$ cat src/rtl/reg_file_param_if.sv
// Bus bundle for reg_file_param: read selects, write port, pc/flags inputs,
// clear request, and the registered read/flags/busy outputs.
interface reg_file_param_if #(
    parameter int WIDTH  = 16,
    parameter int DEPTH  = 16,
    parameter int FLAG_W = 4
);
    localparam int ADDR_W = $clog2(DEPTH);

    logic [ADDR_W-1:0] sel1;
    logic [ADDR_W-1:0] sel2;
    logic [ADDR_W-1:0] wr_sel;
    logic [WIDTH-1:0]  in;
    logic              write_en;
    logic [WIDTH-1:0]  pc;
    logic [FLAG_W-1:0] flags_in;
    logic              flags_we;
    logic              clear_req;
    logic [WIDTH-1:0]  out1;
    logic [WIDTH-1:0]  out2;
    logic [FLAG_W-1:0] flags_out;
    logic              busy;

    modport master (
        output sel1, sel2, wr_sel, in, write_en, pc, flags_in, flags_we, clear_req,
        input  out1, out2, flags_out, busy
    );

    modport slave (
        input  sel1, sel2, wr_sel, in, write_en, pc, flags_in, flags_we, clear_req,
        output out1, out2, flags_out, busy
    );
endinterface

$ cat src/rtl/reg_file_param.sv
// Register file: r0 hardwired zero, r[DEPTH-2] flags, r[DEPTH-1] PC mirror, clear sweep.
// Define REGFILE_BYPASS_EN to forward same-edge writes into the read ports.
module reg_file_param #(
    parameter int WIDTH  = 16,
    parameter int DEPTH  = 16,
    parameter int FLAG_W = 4
) (
    input logic             clk,
    input logic             rst,
    reg_file_param_if.slave bus
);
    localparam int ADDR_W  = $clog2(DEPTH);
    localparam int TOP_GPR = DEPTH - 3;
    localparam logic [ADDR_W-1:0] FLAG_IDX = ADDR_W'(DEPTH - 2);
    localparam logic [ADDR_W-1:0] PC_IDX   = ADDR_W'(DEPTH - 1);

    typedef enum logic {IDLE, SWEEP} state_t;

    state_t                       state, state_nxt;
    logic [ADDR_W-1:0]            cnt, cnt_nxt;
    logic                         sweep_zero;
    logic                         gpr_we;
    logic [TOP_GPR:1][WIDTH-1:0]  gpr;
    logic [FLAG_W-1:0]            flags, flags_nxt;
    logic [WIDTH-1:0]             pc_q;
    logic [DEPTH-1:0][WIDTH-1:0]  view_old, view_rd;

    assign gpr_we   = bus.write_en && (state == IDLE);
    assign bus.busy = (state == SWEEP);
    assign bus.flags_out = flags;

    always_ff @(posedge clk or negedge rst) begin
        if (!rst) begin
            state <= IDLE;
            cnt   <= '0;
        end else begin
            state <= state_nxt;
            cnt   <= cnt_nxt;
        end
    end

    always_comb begin
        state_nxt  = state;
        cnt_nxt    = cnt;
        sweep_zero = 1'b0;
        case (state)
            IDLE: begin
                if (bus.clear_req) begin
                    state_nxt = SWEEP;
                    cnt_nxt   = ADDR_W'(1);
                end
            end
            SWEEP: begin
                sweep_zero = 1'b1;
                cnt_nxt    = cnt + 1'b1;
                if (cnt == ADDR_W'(TOP_GPR))
                    state_nxt = IDLE;
            end
            default: state_nxt = IDLE;
        endcase
    end

    // Writes are only accepted in IDLE, so they never collide with sweep zeroing.
    always_ff @(posedge clk or negedge rst) begin
        if (!rst) begin
            gpr <= '0;
        end else begin
            for (int k = 1; k <= TOP_GPR; k++) begin
                if (gpr_we && bus.wr_sel == ADDR_W'(k))
                    gpr[k] <= bus.in;
                else if (sweep_zero && cnt == ADDR_W'(k))
                    gpr[k] <= '0;
            end
        end
    end

    // flags_we beats a GPR write aimed at the flags slot.
    always_comb begin
        flags_nxt = flags;
        if (gpr_we && bus.wr_sel == FLAG_IDX)
            flags_nxt = bus.in[FLAG_W-1:0];
        if (bus.flags_we)
            flags_nxt = bus.flags_in;
    end

    always_ff @(posedge clk or negedge rst) begin
        if (!rst) begin
            flags <= '0;
            pc_q  <= '0;
        end else begin
            flags <= flags_nxt;
            pc_q  <= bus.pc;
        end
    end

    always_comb begin
        view_old = '0;
        for (int k = 1; k <= TOP_GPR; k++)
            view_old[k] = gpr[k];
        view_old[FLAG_IDX] = WIDTH'(flags);
        view_old[PC_IDX]   = pc_q;
    end

`ifdef REGFILE_BYPASS_EN
    // Sweep zeroing is deliberately not forwarded; only architectural writes are.
    always_comb begin
        view_rd = view_old;
        for (int k = 1; k <= TOP_GPR; k++)
            if (gpr_we && bus.wr_sel == ADDR_W'(k))
                view_rd[k] = bus.in;
        view_rd[FLAG_IDX] = WIDTH'(flags_nxt);
        view_rd[PC_IDX]   = bus.pc;
    end
`else
    assign view_rd = view_old;
`endif

    always_ff @(posedge clk or negedge rst) begin
        if (!rst) begin
            bus.out1 <= '0;
            bus.out2 <= '0;
        end else begin
            bus.out1 <= view_rd[bus.sel1];
            bus.out2 <= view_rd[bus.sel2];
        end
    end
endmodule
$ cat src/flat_wrapper.sv
// flat-port wrapper written by rule: the top's interface ports become plain ports
module reg_file_param_flat 
#(
    parameter int WIDTH  = 16,
    parameter int DEPTH  = 16,
    parameter int FLAG_W = 4
)
  (clk, rst, bus_sel1, bus_sel2, bus_wr_sel, bus_in, bus_write_en, bus_pc, bus_flags_in, bus_flags_we, bus_clear_req, bus_out1, bus_out2, bus_flags_out, bus_busy);
  reg_file_param_if #(.WIDTH(WIDTH), .DEPTH(DEPTH), .FLAG_W(FLAG_W)) bus_i ();
  input logic clk;
  input logic rst;
  input wire logic [$bits(bus_i.sel1)-1:0] bus_sel1;
  input wire logic [$bits(bus_i.sel2)-1:0] bus_sel2;
  input wire logic [$bits(bus_i.wr_sel)-1:0] bus_wr_sel;
  input wire logic [$bits(bus_i.in)-1:0] bus_in;
  input wire logic [$bits(bus_i.write_en)-1:0] bus_write_en;
  input wire logic [$bits(bus_i.pc)-1:0] bus_pc;
  input wire logic [$bits(bus_i.flags_in)-1:0] bus_flags_in;
  input wire logic [$bits(bus_i.flags_we)-1:0] bus_flags_we;
  input wire logic [$bits(bus_i.clear_req)-1:0] bus_clear_req;
  output wire logic [$bits(bus_i.out1)-1:0] bus_out1;
  output wire logic [$bits(bus_i.out2)-1:0] bus_out2;
  output wire logic [$bits(bus_i.flags_out)-1:0] bus_flags_out;
  output wire logic [$bits(bus_i.busy)-1:0] bus_busy;
  assign bus_i.sel1 = bus_sel1;
  assign bus_i.sel2 = bus_sel2;
  assign bus_i.wr_sel = bus_wr_sel;
  assign bus_i.in = bus_in;
  assign bus_i.write_en = bus_write_en;
  assign bus_i.pc = bus_pc;
  assign bus_i.flags_in = bus_flags_in;
  assign bus_i.flags_we = bus_flags_we;
  assign bus_i.clear_req = bus_clear_req;
  assign bus_out1 = bus_i.out1;
  assign bus_out2 = bus_i.out2;
  assign bus_flags_out = bus_i.flags_out;
  assign bus_busy = bus_i.busy;
  reg_file_param #(.WIDTH(WIDTH), .DEPTH(DEPTH), .FLAG_W(FLAG_W)) u_core (.clk(clk), .rst(rst), .bus(bus_i));
endmodule
$ cat config.mk
export PLATFORM = asap7
export DESIGN_NAME = reg_file_param_flat
export DESIGN_NICKNAME = d
export VERILOG_FILES = /design/src/rtl/reg_file_param_if.sv /design/src/rtl/reg_file_param.sv /design/src/flat_wrapper.sv
export SDC_FILE = /design/constraint.sdc
export NUM_CORES = 1
export LEC_CHECK = 0
export BUFFER_PORTS_ARGS = -buffer_cell BUFx4_ASAP7_75t_R
export CORE_ASPECT_RATIO = 1.4
export CORE_MARGIN = 3
export CORE_UTILIZATION = 30
export CORNER = TC
export DETAILED_ROUTE_END_ITERATION = 12
export PLACE_DENSITY = 0.48
export RECOVER_POWER = 100
export SLEW_MARGIN = 0
export SYNTH_ARGS = -nofsm -noshare
export SYNTH_HDL_FRONTEND = slang
export SYNTH_SLANG_ARGS = --single-unit
$ cat constraint.sdc
# times in ps, capacitances in fF
create_clock -name clk -period 635 [get_ports clk]
set_clock_uncertainty 10 [all_clocks]
set_input_delay 31.75 -clock clk [delete_from_list [all_inputs] [get_ports clk]]
set_output_delay 31.75 -clock clk [all_outputs]
set_load 3 [all_outputs]
-- Word-level counts from Yosys, hierarchy flattened
Cells that the tools add are included.
- equality and inequality tests: 28
- reduce and logical (&&, ||, !) cells: 42
- div/mod/pow operators: 0
- shift-type cells: 0
- magnitude comparators: 2
- $add $sub $neg: 1
- muxes and demuxes: 38
- bitwise gates (word level): 1
- multiply operators: 0
- operators by type and width (cell ; count):
    $mux 16 ; 28
    $bmux 16 s4 ; 2
    $eq 4x4->1 const B ; 13
    $eq 4x3->1 const B ; 8
    $logic_and 1x1->1 ; 28
    $reduce_bool 2->1 ; 14
    $eq 4x2->1 const B ; 4
    $mux 4 ; 3
    $lt 4x5->1 const B ; 2
    $eq 4x1->1 const B ; 2
    $pmux 4 s2 ; 1
    $add 4x1->4 const B ; 1
    $mux 1 ; 3
    $ne 2x2->1 const B ; 1
    $pmux 1 s2 ; 1
    $not 1->1 ; 1
- memories: 0
- input bits: 53
- bits in writable memories: 0
- logic and storage cells: 131
- bits in read-only memories: 0
- bits in registers: 265
- output and inout port bits: 37
- latch bits: 0

-- Depth between registers and ports, before layout
Gate-level depths: netlist (run 1).
- depth in word-level cells: 5
- depth in mapped cells: 7
- depth with buffers taken out: 4

-- Worst setup path after synthesis (run 1)
OpenSTA, ideal clock, no wires.
- path kind: flip-flop to flip-flop
- start point: register u_core.state (netlist: u_core.bus.busy)
- end point: register u_core.flags[0] (netlist: u_core.bus.flags_out[0])
- library setup time: 19.1 ps
- data arrival time: 230.7 ps
- setup slack: 375.1 ps
- period minus slack after synthesis: 259.9 ps
- buffers on the path: 2
- stages on the path, launching flop included: 7
- data required time: 605.9 ps
- path through: DFFASRHQNx1 > AND4x1 > BUFx3 > AND3x1 > BUFx6f > AND2x4 > OA31x2
- cells in the longest elaborated chain, start to end: 4
- ends and longest elaborated chain (element ; RTL line ; text):
    start, declared ; reg_file_param.sv:19 ; state_t state, state_nxt;
    start signal, assigned ; reg_file_param.sv:37 ; state <= state_nxt;
    $not 1->1 ; n/a ;
    $logic_and 1x1->1 ; reg_file_param.sv:28 ; assign gpr_we = bus.write_en && (state == IDLE);
    $logic_and 1x1->1 ; reg_file_param.sv:80 ; if (gpr_we && bus.wr_sel == FLAG_IDX)
    $reduce_bool 2->1 (no source line) ; n/a ;
    end signal, assigned ; reg_file_param.sv:91 ; flags <= flags_nxt;
    end, declared ; reg_file_param.sv:24 ; logic [FLAG_W-1:0] flags, flags_nxt;
No other way between the ends.
A chain may end at the register's enable or synchronous reset.

-- Worst setup path after layout (run 1)
- start point: register u_core.state (netlist: u_core.bus.busy)
- end point: register u_core.gpr[156] (netlist bit)
- cells in the longest elaborated chain, start to end: 4
- elaborated cells between the ends (all ways): 7
- those cells by class: mux (2); bitwise (1); reduce/logical (4)
- ends and longest elaborated chain (element ; RTL line ; text):
    $not 1->1 ; n/a ;
    $logic_and 1x1->1 ; reg_file_param.sv:28 ;
    $logic_and 1x1->1 ; reg_file_param.sv:69 ; if (gpr_we && bus.wr_sel == ADDR_W'(k))
    $mux 16 / $reduce_bool 2->1 (equally long branches) ; n/a ;
    end signal, assigned by index ; reg_file_param.sv:70 ; gpr[k] <= bus.in;
    end, declared ; reg_file_param.sv:23 ; logic [TOP_GPR:1][WIDTH-1:0] gpr;
Parallel ways exist; a longest one is shown, timed or not.

==> metrics.md, run 1 <==
| Metric | Value |
|---|---|
| Outcome | finished, violations left |
| Failing checks | slew limit |
| Clk pin slew, worst setup/hold paths | around 16 ps |
| DR pass1 iterations | 4 |
| Die X | approximately 29 um |
| Max-cap viol count | 0 |
| Die Y | approximately 38 um |
| Req. time, crit path | roughly 700 ps |
| Reg2Reg Setup Slack | between 150 and 200 ps |
| Ant diodes | 0 |
| Register area share after synthesis | a little under half |
| Comb power frac | a little under a third |
| Routed Antenna Nets | 0 |
| Seq pwr share | 38.9% |
| Gr busiest metal | M3 |
| Row count | around 120 |
| Vias in the first global route | ~15000 |
| M2 usage | 15.8% |
| Slowest cell on the critical path | AND5x1 |
| WS Path Type | reg2reg |
| Fin cells | ~2200 |
| Register area | 100 um2 |
| TritonCTS buffer count | 17 |
| Die area | about 1100 um2 |
| Count of cell types in the netlist | 36 |
| M3 usage | ~18% |
| Maximum root-to-sink buffer count | 3 |
| Sw frac | between 30% and 40% |
| GRT overflow | 0 |
| Crit path arrival time | around 550 ps |
| Maximum vdd ir drop | between 2000 and 2500 uV |
| Ys async rst share | 100% |
| Worst-path fanout max | 17 |
| DP Wirelength | about 4400 um |
| H-tree lvl count | 1 |
| Routability Congestion | 0.571 |
| Mapped Cells | between 1500 and 2000 |
| Setup crit end kind | register |
| Final Hold Viols | 0 |
| Tightest Pin Transition | 502 ps |
| Layout Area Growth over Synthesis | 13.6% |
| Detailed-route DRC error count | 0 |
| Largest net degree at the start of global routing | ~100 |
| Clk sinks | 265 |
| Primary FF master, synth | DFFASRHQNx1 |
| Synth warnings | 1 |
| Initial Utilization | 30.4% |
| Seq cells post-synth | 265 |
| I/O Pins | 90 |
| TritonCTS clock tree | done |
| Fillers | roughly 3500 |
| Setup-failing EPs final | 0 |
| Leakage | around 160 nW |
| Footprint of the multi-input gates | 95.8 um2 |
| Final min period | slightly below 500 ps |
| GRT Overall Usage | 7.56% |
| Crit path max-delay family | simple AND/OR/NAND/NOR gates |
| Clock share of power | 29.9% |
| Root cell of the clock tree | BUFx8 |
| Core Footprint | 729 um2 |
| Hold WS | roughly 1.4 ps |
| Most common cell after layout, fill and taps aside | INVx1 |
| Vias per inst | between 8 and 9 |
| Max-slew headroom | -57.0% |
| Switching power | 0.000465 W |
| Total number of vias | between 15000 and 20000 |
| Fraction of layout cells with a size suffix above 1 | between 20% and 30% |
| CP bufs+invs | 0 |
| Max frequency | about 2.1 GHz |
| DR iter-0 viols | between 400 and 500 |
| Synthesized area | approximately 220 um2 |
| First-pass GRT wire length | between 10000 and 15000 um |
| PortBufs | 89 |
| Period Utilization, post-route | between 70% and 80% |
| P_int | between 0.0007 and 0.0008 W |
| Syn avg cell area | 0.142 um2 |
| Commonest cells after routing, fill and taps aside | INVx1, DFFASRHQNx1, TIEHIx1, NAND2x1, OA211x2 |
| Worst-Skew Late Latency | around 88 ps |
| Slowest stage delay, CP | ~140 ps |
| Power per standard cell area | approximately 5000 nW/um2 |
| Placed Instances | around 2000 |
| Crit path cell chain | AND5x1 -> NOR2x1 -> AO22x2 |
| Wire length per cell | approximately 3.4 um |
| HP Class | in2reg |
| Nets | approximately 2000 |
| RSZ-0062 raised after global routing | false |
| GR Layer Usage M4 | 1.53% |
| Max-slew violation count | ~160 |
| Worst Setup Start Kind | register |
| Post-Route WL | 7280 um |
| Setup TNS | 0 ps |
==> kinds of logic after synthesis <==
logic type	Yosys count	share of synthesized area (%)
AOI/OAI and AO/OA	548	30.0
xor gates and xnor gates	1	0.0724
buffers and inverters	425	11.0
DFF	265	45.4
other	1	0.0198
and+or+nand+nor	325	13.5
==> final cells by class <==
cell class	instances	area share (%)
clock buffers	26	2.44
well taps	236	2.73
multi-input cells	874	38.1
tie cells	265	4.61
flip-flops and latches	265	39.9
inverters	268	4.66
repair buffers	224	7.57
==> power groups by stage <==
| stage | clock (W) | sequential [W] | combinational (W) |
|---|---|---|---|
| 2_1_floorplan | 0 | 0.000481 | 0.000314 |
| 3_3_place_gp | 0 | 0.000499 | 0.000376 |
| 3_5_place_dp | 0 | 0.000499 | 0.000378 |
| 4_1_cts | 0.000379 | 0.000491 | 0.000394 |
| 5_1_grt | 0.000393 | 0.000495 | 0.000413 |
| 6_report | 0.000377 | 0.000490 | 0.000395 |
==> worst reg2reg max path: stages, from the launching register on <==
cell and delay [ps]:
DFFASRHQNx1 107, AND5x1 140, NOR2x1 142, AO22x2 73
==> stage by stage <==
stage | area [um2] | total power, W | worst slack, ps | utilization [%]
floorplan | 233 | 0.000795 | 375 | -
global placement | 238 | 0.000875 | 229 | 32.6
detailed placement | 238 | 0.000878 | 225 | 32.6
CTS | 253 | 0.00126 | 218 | 34.6
global route | 252 | 0.00130 | 147 | 34.5
finish | 252 | 0.00126 | 153 | 34.5
==> registers in the layout, indices dropped and copies added, names as in the netlist <==
register,count
u_core.bus.out2,16
u_core.gpr,208
u_core.bus.flags_out,4
u_core.cnt,4
u_core.bus.out1,16
u_core.bus.busy,1
u_core.pc_q,16
==> synth_stat cells, types with 5 or more instances <==
library cell	number	area share, %
AO32x1	144	7.6
DFFASRHQNx1	265	45
BUFx2	119	3.9
AO221x1	32	2.1
AOI221x1	8	0.74
OAI21x1	25	1.3
OA21x2	34	1.6
OA211x2	153	8.1
NAND2x1	167	6.6
AO22x2	50	3.3
INVx1	267	5.3
AO21x1	43	1.7
AO22x1	46	2.7
OR3x1	66	2.6
AOI21x1	6	0.32
AND2x4	5	0.33
NOR2x1	34	1.3
AND2x2	26	1.0
BUFx6f	10	0.66
BUFx3	24	0.95
AND4x1	7	0.32
==> path summary, 6_finish.rpt <==
path | cells after the start | end | start
worst max-delay path | 3 | u_core.gpr[156] | u_core.bus.busy
worst min-delay path | 3 | u_core.gpr[87] | bus_in[7]
worst max register to register | 3 | u_core.gpr[156] | u_core.bus.busy
worst min register to register | 2 | u_core.gpr[92] | u_core.gpr[92]
max in group asynchronous | 6 | u_core.gpr[128] | rst
min in group asynchronous | 5 | u_core.gpr[156] | rst
==> repair_timing <==
action                    4_1_cts  5_1_grt
setup buffers                   0        0
hold endpoints to repair      350        0
hold buffers                  122        0
==> layer usage <==
metal	vias to the layer above	routed length (um)	part of all wire, %
M5	0	202	2.8
M7	-	0	0
M3	1077	3930	54
M1	5989	-	-
M4	133	595	8.2
M2	10400	2550	35
M6	0	0	0
(Power assumes the default switching activity.)
==> run 2: changes to the inputs <==
==> constraint.sdc (replaced) <==
# times in ps, capacitances in fF
create_clock -name clk -period 475 [get_ports clk]
set_clock_uncertainty 10 [all_clocks]
set_input_delay 23.75 -clock clk [delete_from_list [all_inputs] [get_ports clk]]
set_output_delay 23.75 -clock clk [all_outputs]
set_load 3 [all_outputs]
==> metrics.md, run 2 (synthesis results as in run 1) <==
| Metric | Value |
|---|---|
| Setup TNS | 0 ps (unchanged) |
| Worst-Skew Late Latency | 90 ps (+2 ps) |
| Die area | 1100 um2 (unchanged) |
| Clk sinks | 265 (unchanged) |
| Maximum vdd ir drop | 2590 uV (+15%) |
| Power per standard cell area | 6730 nW/um2 (+34%) |
| Max-slew violation count | 268 (+72%) |
| First-pass GRT wire length | 10000 um (-0.81%) |
| Detailed-route DRC error count | 0 (unchanged) |
| Reg2Reg Setup Slack | 72 ps (-80 ps) |
| Vias in the first global route | 15300 (+0.013%) |
| Layout Area Growth over Synthesis | 15.2% |
| TritonCTS buffer count | 17 (unchanged) |
| HP Class | in2reg |
| Die Y | 38.1 um (unchanged) |
| PortBufs | 89 (unchanged) |
| Maximum root-to-sink buffer count | 3 (unchanged) |
| Worst Slack Setup Final | 72.4 ps (-80.5 ps) |
| Pre-CTS setup slack | 122 ps (-103 ps) |
| Final Hold Viols | 0 (unchanged) |
| H-tree lvl count | 1 (unchanged) |
| Routed Antenna Nets | 0 (unchanged) |
| Top reg by flops | u_core.gpr |
| Total number of vias | 17400 (-0.84%) |
| Most common cell after layout, fill and taps aside | INVx1 |
| Tightest Pin Transition | 492 ps (-10.5 ps) |
| Wire length per cell | 3.24 um (-4.0%) |
| GRT overflow | 0 (unchanged) |
| TritonCTS clock tree | done |
| CTS Hold Buffers Added | 142 (+16%) |
| Initial Utilization | 30.4% (unchanged) |
| Setup crit end kind | register |
| Fin cells | 2193 (+1.6%) |
| Fillers | 3551 (+2.2%) |
| Crit path arrival time | 470 ps (-79 ps) |
| Ant diodes | 0 (unchanged) |
| DP Wirelength | 4680 um (+6.2%) |
| Setup-failing EPs final | 0 (unchanged) |
| DR iter-0 viols | 473 (-2.3%) |
| Final min period | 403 ps (-79.5 ps) |
| Tot Pwr | 0.00172 W (+36%) |
| DR pass1 iterations | 4 (unchanged) |
| Row count | 118 (unchanged) |
| RSZ-0062 raised after global routing | false |
| Max FFs per register | 208 (unchanged) |
| Nets | 1999 (+1.6%) |
| Max-slew headroom | -53.7% (+3.3 points) |
| Worst Setup Start Kind | register |
| Period Utilization, post-route | 84.8% (+8.8 points) |
| Outcome | finished, violations left |
| Hold WS | 5.28 ps (+3.88 ps) |
| R2r startpoint | u_core.bus.busy |
| CP Launch Point | u_core.bus.busy |
| Root cell of the clock tree | BUFx8 |
| WS Path Type | reg2reg |
| Failing checks | slew limit |
| Req. time, crit path | 542 ps (-160 ps) |
| Routability Congestion | 0.580 (+1.5%) |
| # Post-CTS Setup Buffers | 0 (unchanged) |
| Die X | 29.0 um (unchanged) |
| R2R cell count | 3 (unchanged) |
| Vias per inst | 7.95 (-2.4%) |
| GRT Overall Usage | 7.44% (-0.12 points) |
| Clk pin slew, worst setup/hold paths | 17 ps (about the same) |
| Max frequency | 2.48 GHz (+20%) |
| Max-cap viol count | 0 (unchanged) |
| Reg2reg end | u_core.gpr[122] |
| Worst-path fanout max | 51 (+34) |
| Fraction of layout cells with a size suffix above 1 | 28.7% (+1.3 points) |
| Crit path to | u_core.gpr[122] |
| I/O Pins | 90 (unchanged) |
| Leakage | 167 nW (+2.4%) |
| Core Footprint | 729 um2 (unchanged) |
| Register area | 100 um2 (unchanged) |
| Commonest cells after routing, fill and taps aside | INVx1, DFFASRHQNx1, TIEHIx1, NAND2x1, OA211x2 |
| Post-Route WL | 7100 um (-2.4%) |
| Largest net degree at the start of global routing | 98 (-5.8%) |
| Footprint of the multi-input gates | 95.9 um2 (+0.11%) |
| Placed Instances | 2021 (+0.65%) |
run 2: cell type report:
class | instances | share of cell area, %
well taps | 236 | 2.70
inverters | 268 | 4.59
clock inverters | 6 | 0.309
flip-flops and latches | 265 | 39.4
clock buffers | 24 | 2.45
tie cells | 265 | 4.54
repair buffers | 255 | 8.47
multi-input cells | 874 | 37.6
run 2: per-layer routing:
layer / wire, um / global-route usage, % / vias up / part of all wire, %
M1: - / - / 6055 / -
M2: 2420 / 15.1 / 10200 / 34
M3: 3860 / 17.3 / 1013 / 54
M4: 553 / 1.46 / 140 / 7.8
M5: 273 / 1.86 / 6 / 3.8
M6: 0 / 0 / 0 / 0
M7: 0 / 0 / - / 0
run 2: per-stage QoR:
stage	utilization (%)	instance area, um2
2_1_floorplan	-	233
3_3_place_gp	32.7	239
3_5_place_dp	32.7	239
4_1_cts	35.1	256
5_1_grt	35.0	255
6_report	35.0	255
run 2: critical path, cell delays in order, from the launching register on:
cell	delay (ps)
DFFASRHQNx1	106
AND3x2	113
AOI21x1	91
AO32x1	57
run 2: power breakdown:
group / internal [W] / switching (W) / total [W]
clock: 0.000282 / 0.000251 / 0.000533
sequential: 0.000576 / 0.0000800 / 0.000656
combinational: 0.000226 / 0.000302 / 0.000528
run 2: worst min path at each step:
stage / cells after the start / from / end
final: 4 / bus_sel1[3] / u_core.bus.out1[5]
after global routing: 4 / bus_sel2[3] / u_core.bus.out2[4]
after CTS: 4 / bus_sel2[3] / u_core.bus.out2[4]
after detailed placement: 1 / bus_pc[7] / u_core.pc_q[7]
after global placement: 1 / bus_pc[8] / u_core.pc_q[8]
after floorplan: 0 / rst / u_core.bus.busy
==> run 3: changes to the inputs <==
==> constraint.sdc (replaced) <==
# times in ps, capacitances in fF
create_clock -name clk -period 375 [get_ports clk]
set_clock_uncertainty 10 [all_clocks]
set_input_delay 18.75 -clock clk [delete_from_list [all_inputs] [get_ports clk]]
set_output_delay 18.75 -clock clk [all_outputs]
set_load 3 [all_outputs]
==> metrics.md, run 3 (synthesis results as in run 1) <==
| Metric | Value |
|---|---|
| Outcome | finished, violations left |
| Failing checks | capacitance limit, slew limit |
| GRT overflow | 0 (unchanged) |
| Max frequency | 2.86 GHz (+15%) |
| Initial Utilization | 30.4% (unchanged) |
| Req. time, crit path | 430 ps (-113 ps) |
| R2r startpoint | u_core.bus.busy |
| Slowest cell on the critical path | DFFASRHQNx1 |
| DP Wirelength | 4740 um (+1.1%) |
| Crit path arrival time | 404 ps (-66 ps) |
| Tot Pwr | 0.00217 W (+26%) |
| Ant diodes | 0 (unchanged) |
| Switching power | 0.000803 W (+27%) |
| Origin of the worst min-delay path | bus_in[4] |
| Reg2reg end | u_core.gpr[96] |
| Vias per inst | 7.97 (+0.21%) |
| Worst Setup Start Kind | register |
| Setup TNS | 0 ps (unchanged) |
| Root cell of the clock tree | BUFx8 |
| Commonest cells after routing, fill and taps aside | INVx1, DFFASRHQNx1, TIEHIx1, BUFx2, NAND2x1 |
| Max-slew headroom | -52.1% (+1.6 points) |
| Clock share of power | 30.2% (-0.9 points) |
| Worst-path fanout max | 16 (-69%) |
| RSZ-0062 raised after global routing | false |
| CTS Hold Buffers Added | 156 (+9.9%) |
| GRT Overall Usage | 7.61% (+0.17 points) |
| Seq pwr share | 38.2% (about the same) |
| WL M3 | 3920 um (+1.5%) |
| Fillers | 3467 (-2.4%) |
| Post-Route WL | 7270 um (+2.4%) |
| Comb power frac | 31.7% (+1.0 points) |
| Crit path cell chain | BUFx2 -> OR3x1 -> NOR2x1 -> AOI21x1 -> AO22x1 |
| Crit path max-delay family | compound AO/OA/AOI/OAI gates |
| DR pass1 iterations | 4 (unchanged) |
| I/O Pins | 90 (unchanged) |
| WHS Path Cells | 4 (unchanged) |
| Maximum vdd ir drop | 3000 uV (+16%) |
| Detailed-route DRC error count | 0 (unchanged) |
| Layout Area Growth over Synthesis | 16.6% |
| Setup crit end kind | register |
| Maximum root-to-sink buffer count | 3 (unchanged) |
| Top reg by flops | u_core.gpr |
| Routed Antenna Nets | 0 (unchanged) |
| Setup-failing EPs final | 0 (unchanged) |
| Clk sinks | 265 (unchanged) |
| Worst Slack Setup Final | 25.5 ps (-46.9 ps) |
| Routability Congestion | 0.579 (-0.12%) |
| Die Y | 38.1 um (unchanged) |
| R2R cell count | 5 (+2) |
| TritonCTS buffer count | 17 (unchanged) |
| First-pass GRT wire length | 10200 um (+1.4%) |
| Largest net degree at the start of global routing | 108 (+10%) |
| DR iter-0 viols | 498 (+5.3%) |
| CP bufs+invs | 1 (+1) |
| M4 wire len | 643 um (+16%) |
| Core Footprint | 729 um2 (unchanged) |
| HP Class | in2reg |
| Most common cell after layout, fill and taps aside | INVx1 |
| Die area | 1100 um2 (unchanged) |
| M2 wire length | 2460 um (+1.9%) |
| Worst-Skew Late Latency | 90 ps (about the same) |
| Die X | 29.0 um (unchanged) |
| WS Path Type | reg2reg |
| Max-slew violation count | 108 (-60%) |
| # Post-CTS Setup Buffers | 0 (unchanged) |
| Pre-CTS setup slack | 42.8 ps (-78.8 ps) |
| Slowest stage delay, CP | 87 ps (-26 ps) |
| Sw frac | 37.1% (+0.18 points) |
| Total number of vias | 17800 (+1.8%) |
| Final min period | 350 ps (-53.1 ps) |
| Final Hold Viols | 0 (unchanged) |
| P_int | 0.00136 W (+26%) |
| TritonCTS clock tree | done |
| Tightest Pin Transition | 487 ps (-5.04 ps) |
| Power per standard cell area | 8390 nW/um2 (+25%) |
| Hold worst-path end | u_core.gpr[132] |
| Hold WS | 5.35 ps (+0.0666 ps) |
| Nets | 2035 (+1.8%) |
| H-tree lvl count | 1 (unchanged) |
| Period Utilization, post-route | 93.2% (+8.5 points) |
| Fraction of layout cells with a size suffix above 1 | 30.0% (+1.3 points) |
| Max FFs per register | 208 (unchanged) |
| PortBufs | 89 (unchanged) |
| Post-Route Utilization | 35.4% (+0.43 points) |
| Clk pin slew, worst setup/hold paths | 19 ps (+2 ps) |
| Row count | 118 (unchanged) |
| Reg2Reg Setup Slack | 25 ps (-47 ps) |
| Wire length per cell | 3.27 um (+0.84%) |
| Max-cap viol count | 1 (+1) |
| Leakage | 171 nW (+2.5%) |
| Vias in the first global route | 15200 (-0.36%) |
-- run 3: cell type report --
cell class / count / area, um2 / area share [%]
clock buffer: 25 / 6.07 / 2.35
multi-input combinational: 874 / 96.1 / 37.2
clock inverter: 3 / 0.539 / 0.209
timing repair buffer: 291 / 24.9 / 9.64
tap: 236 / 6.88 / 2.66
tie: 265 / 11.6 / 4.49
inverter: 268 / 11.7 / 4.54
sequential: 265 / 100 / 38.9
-- run 3: metrics by stage --
step | instance area, um2 | cells
after floorplan | 233 | 1829
after global placement | 241 | 2043
after detailed placement | 241 | 2043
after CTS | 259 | 2227
after global routing | 258 | 2227
final | 258 | 2227
-- run 3: tightest hold or removal path, delay by kind of cell --
| family | cells | cell delay [ps] |
|---|---|---|
| compound gates | 1 | 29 |
| buf+inv | 3 | 72 |
-- run 3: how the worst max path moves through the flow --
stage | end | cells after the start | slack, ps | start
finish | u_core.gpr[96] | 5 | 25 | u_core.bus.busy
global route | u_core.gpr[107] | 5 | 16 | u_core.bus.busy
CTS | u_core.gpr[107] | 5 | 38 | u_core.bus.busy
detailed placement | u_core.gpr[97] | 5 | 43 | u_core.bus.busy
global placement | u_core.gpr[111] | 5 | 46 | u_core.bus.busy
floorplan | u_core.bus.flags_out[0] | 6 | 115 | u_core.bus.busy
-- run 3: power groups by stage --
| stage | clock network, W | registers [W] | logic (W) |
|---|---|---|---|
| global route | 0.000684 | 0.000834 | 0.000717 |
| global placement | 0 | 0.000839 | 0.000651 |
| detailed placement | 0 | 0.000841 | 0.000655 |
| CTS | 0.000661 | 0.000827 | 0.000688 |
| finish | 0.000654 | 0.000827 | 0.000686 |
| floorplan | 0 | 0.000814 | 0.000531 |
-- run 3: per-layer routing --
metal | global-route usage (%) | part of all wire, %
M4 | 1.58 | 8.8
M7 | 0 | 0
M6 | 0 | 0
M3 | 17.5 | 54
M2 | 15.8 | 34
M5 | 1.65 | 3.5
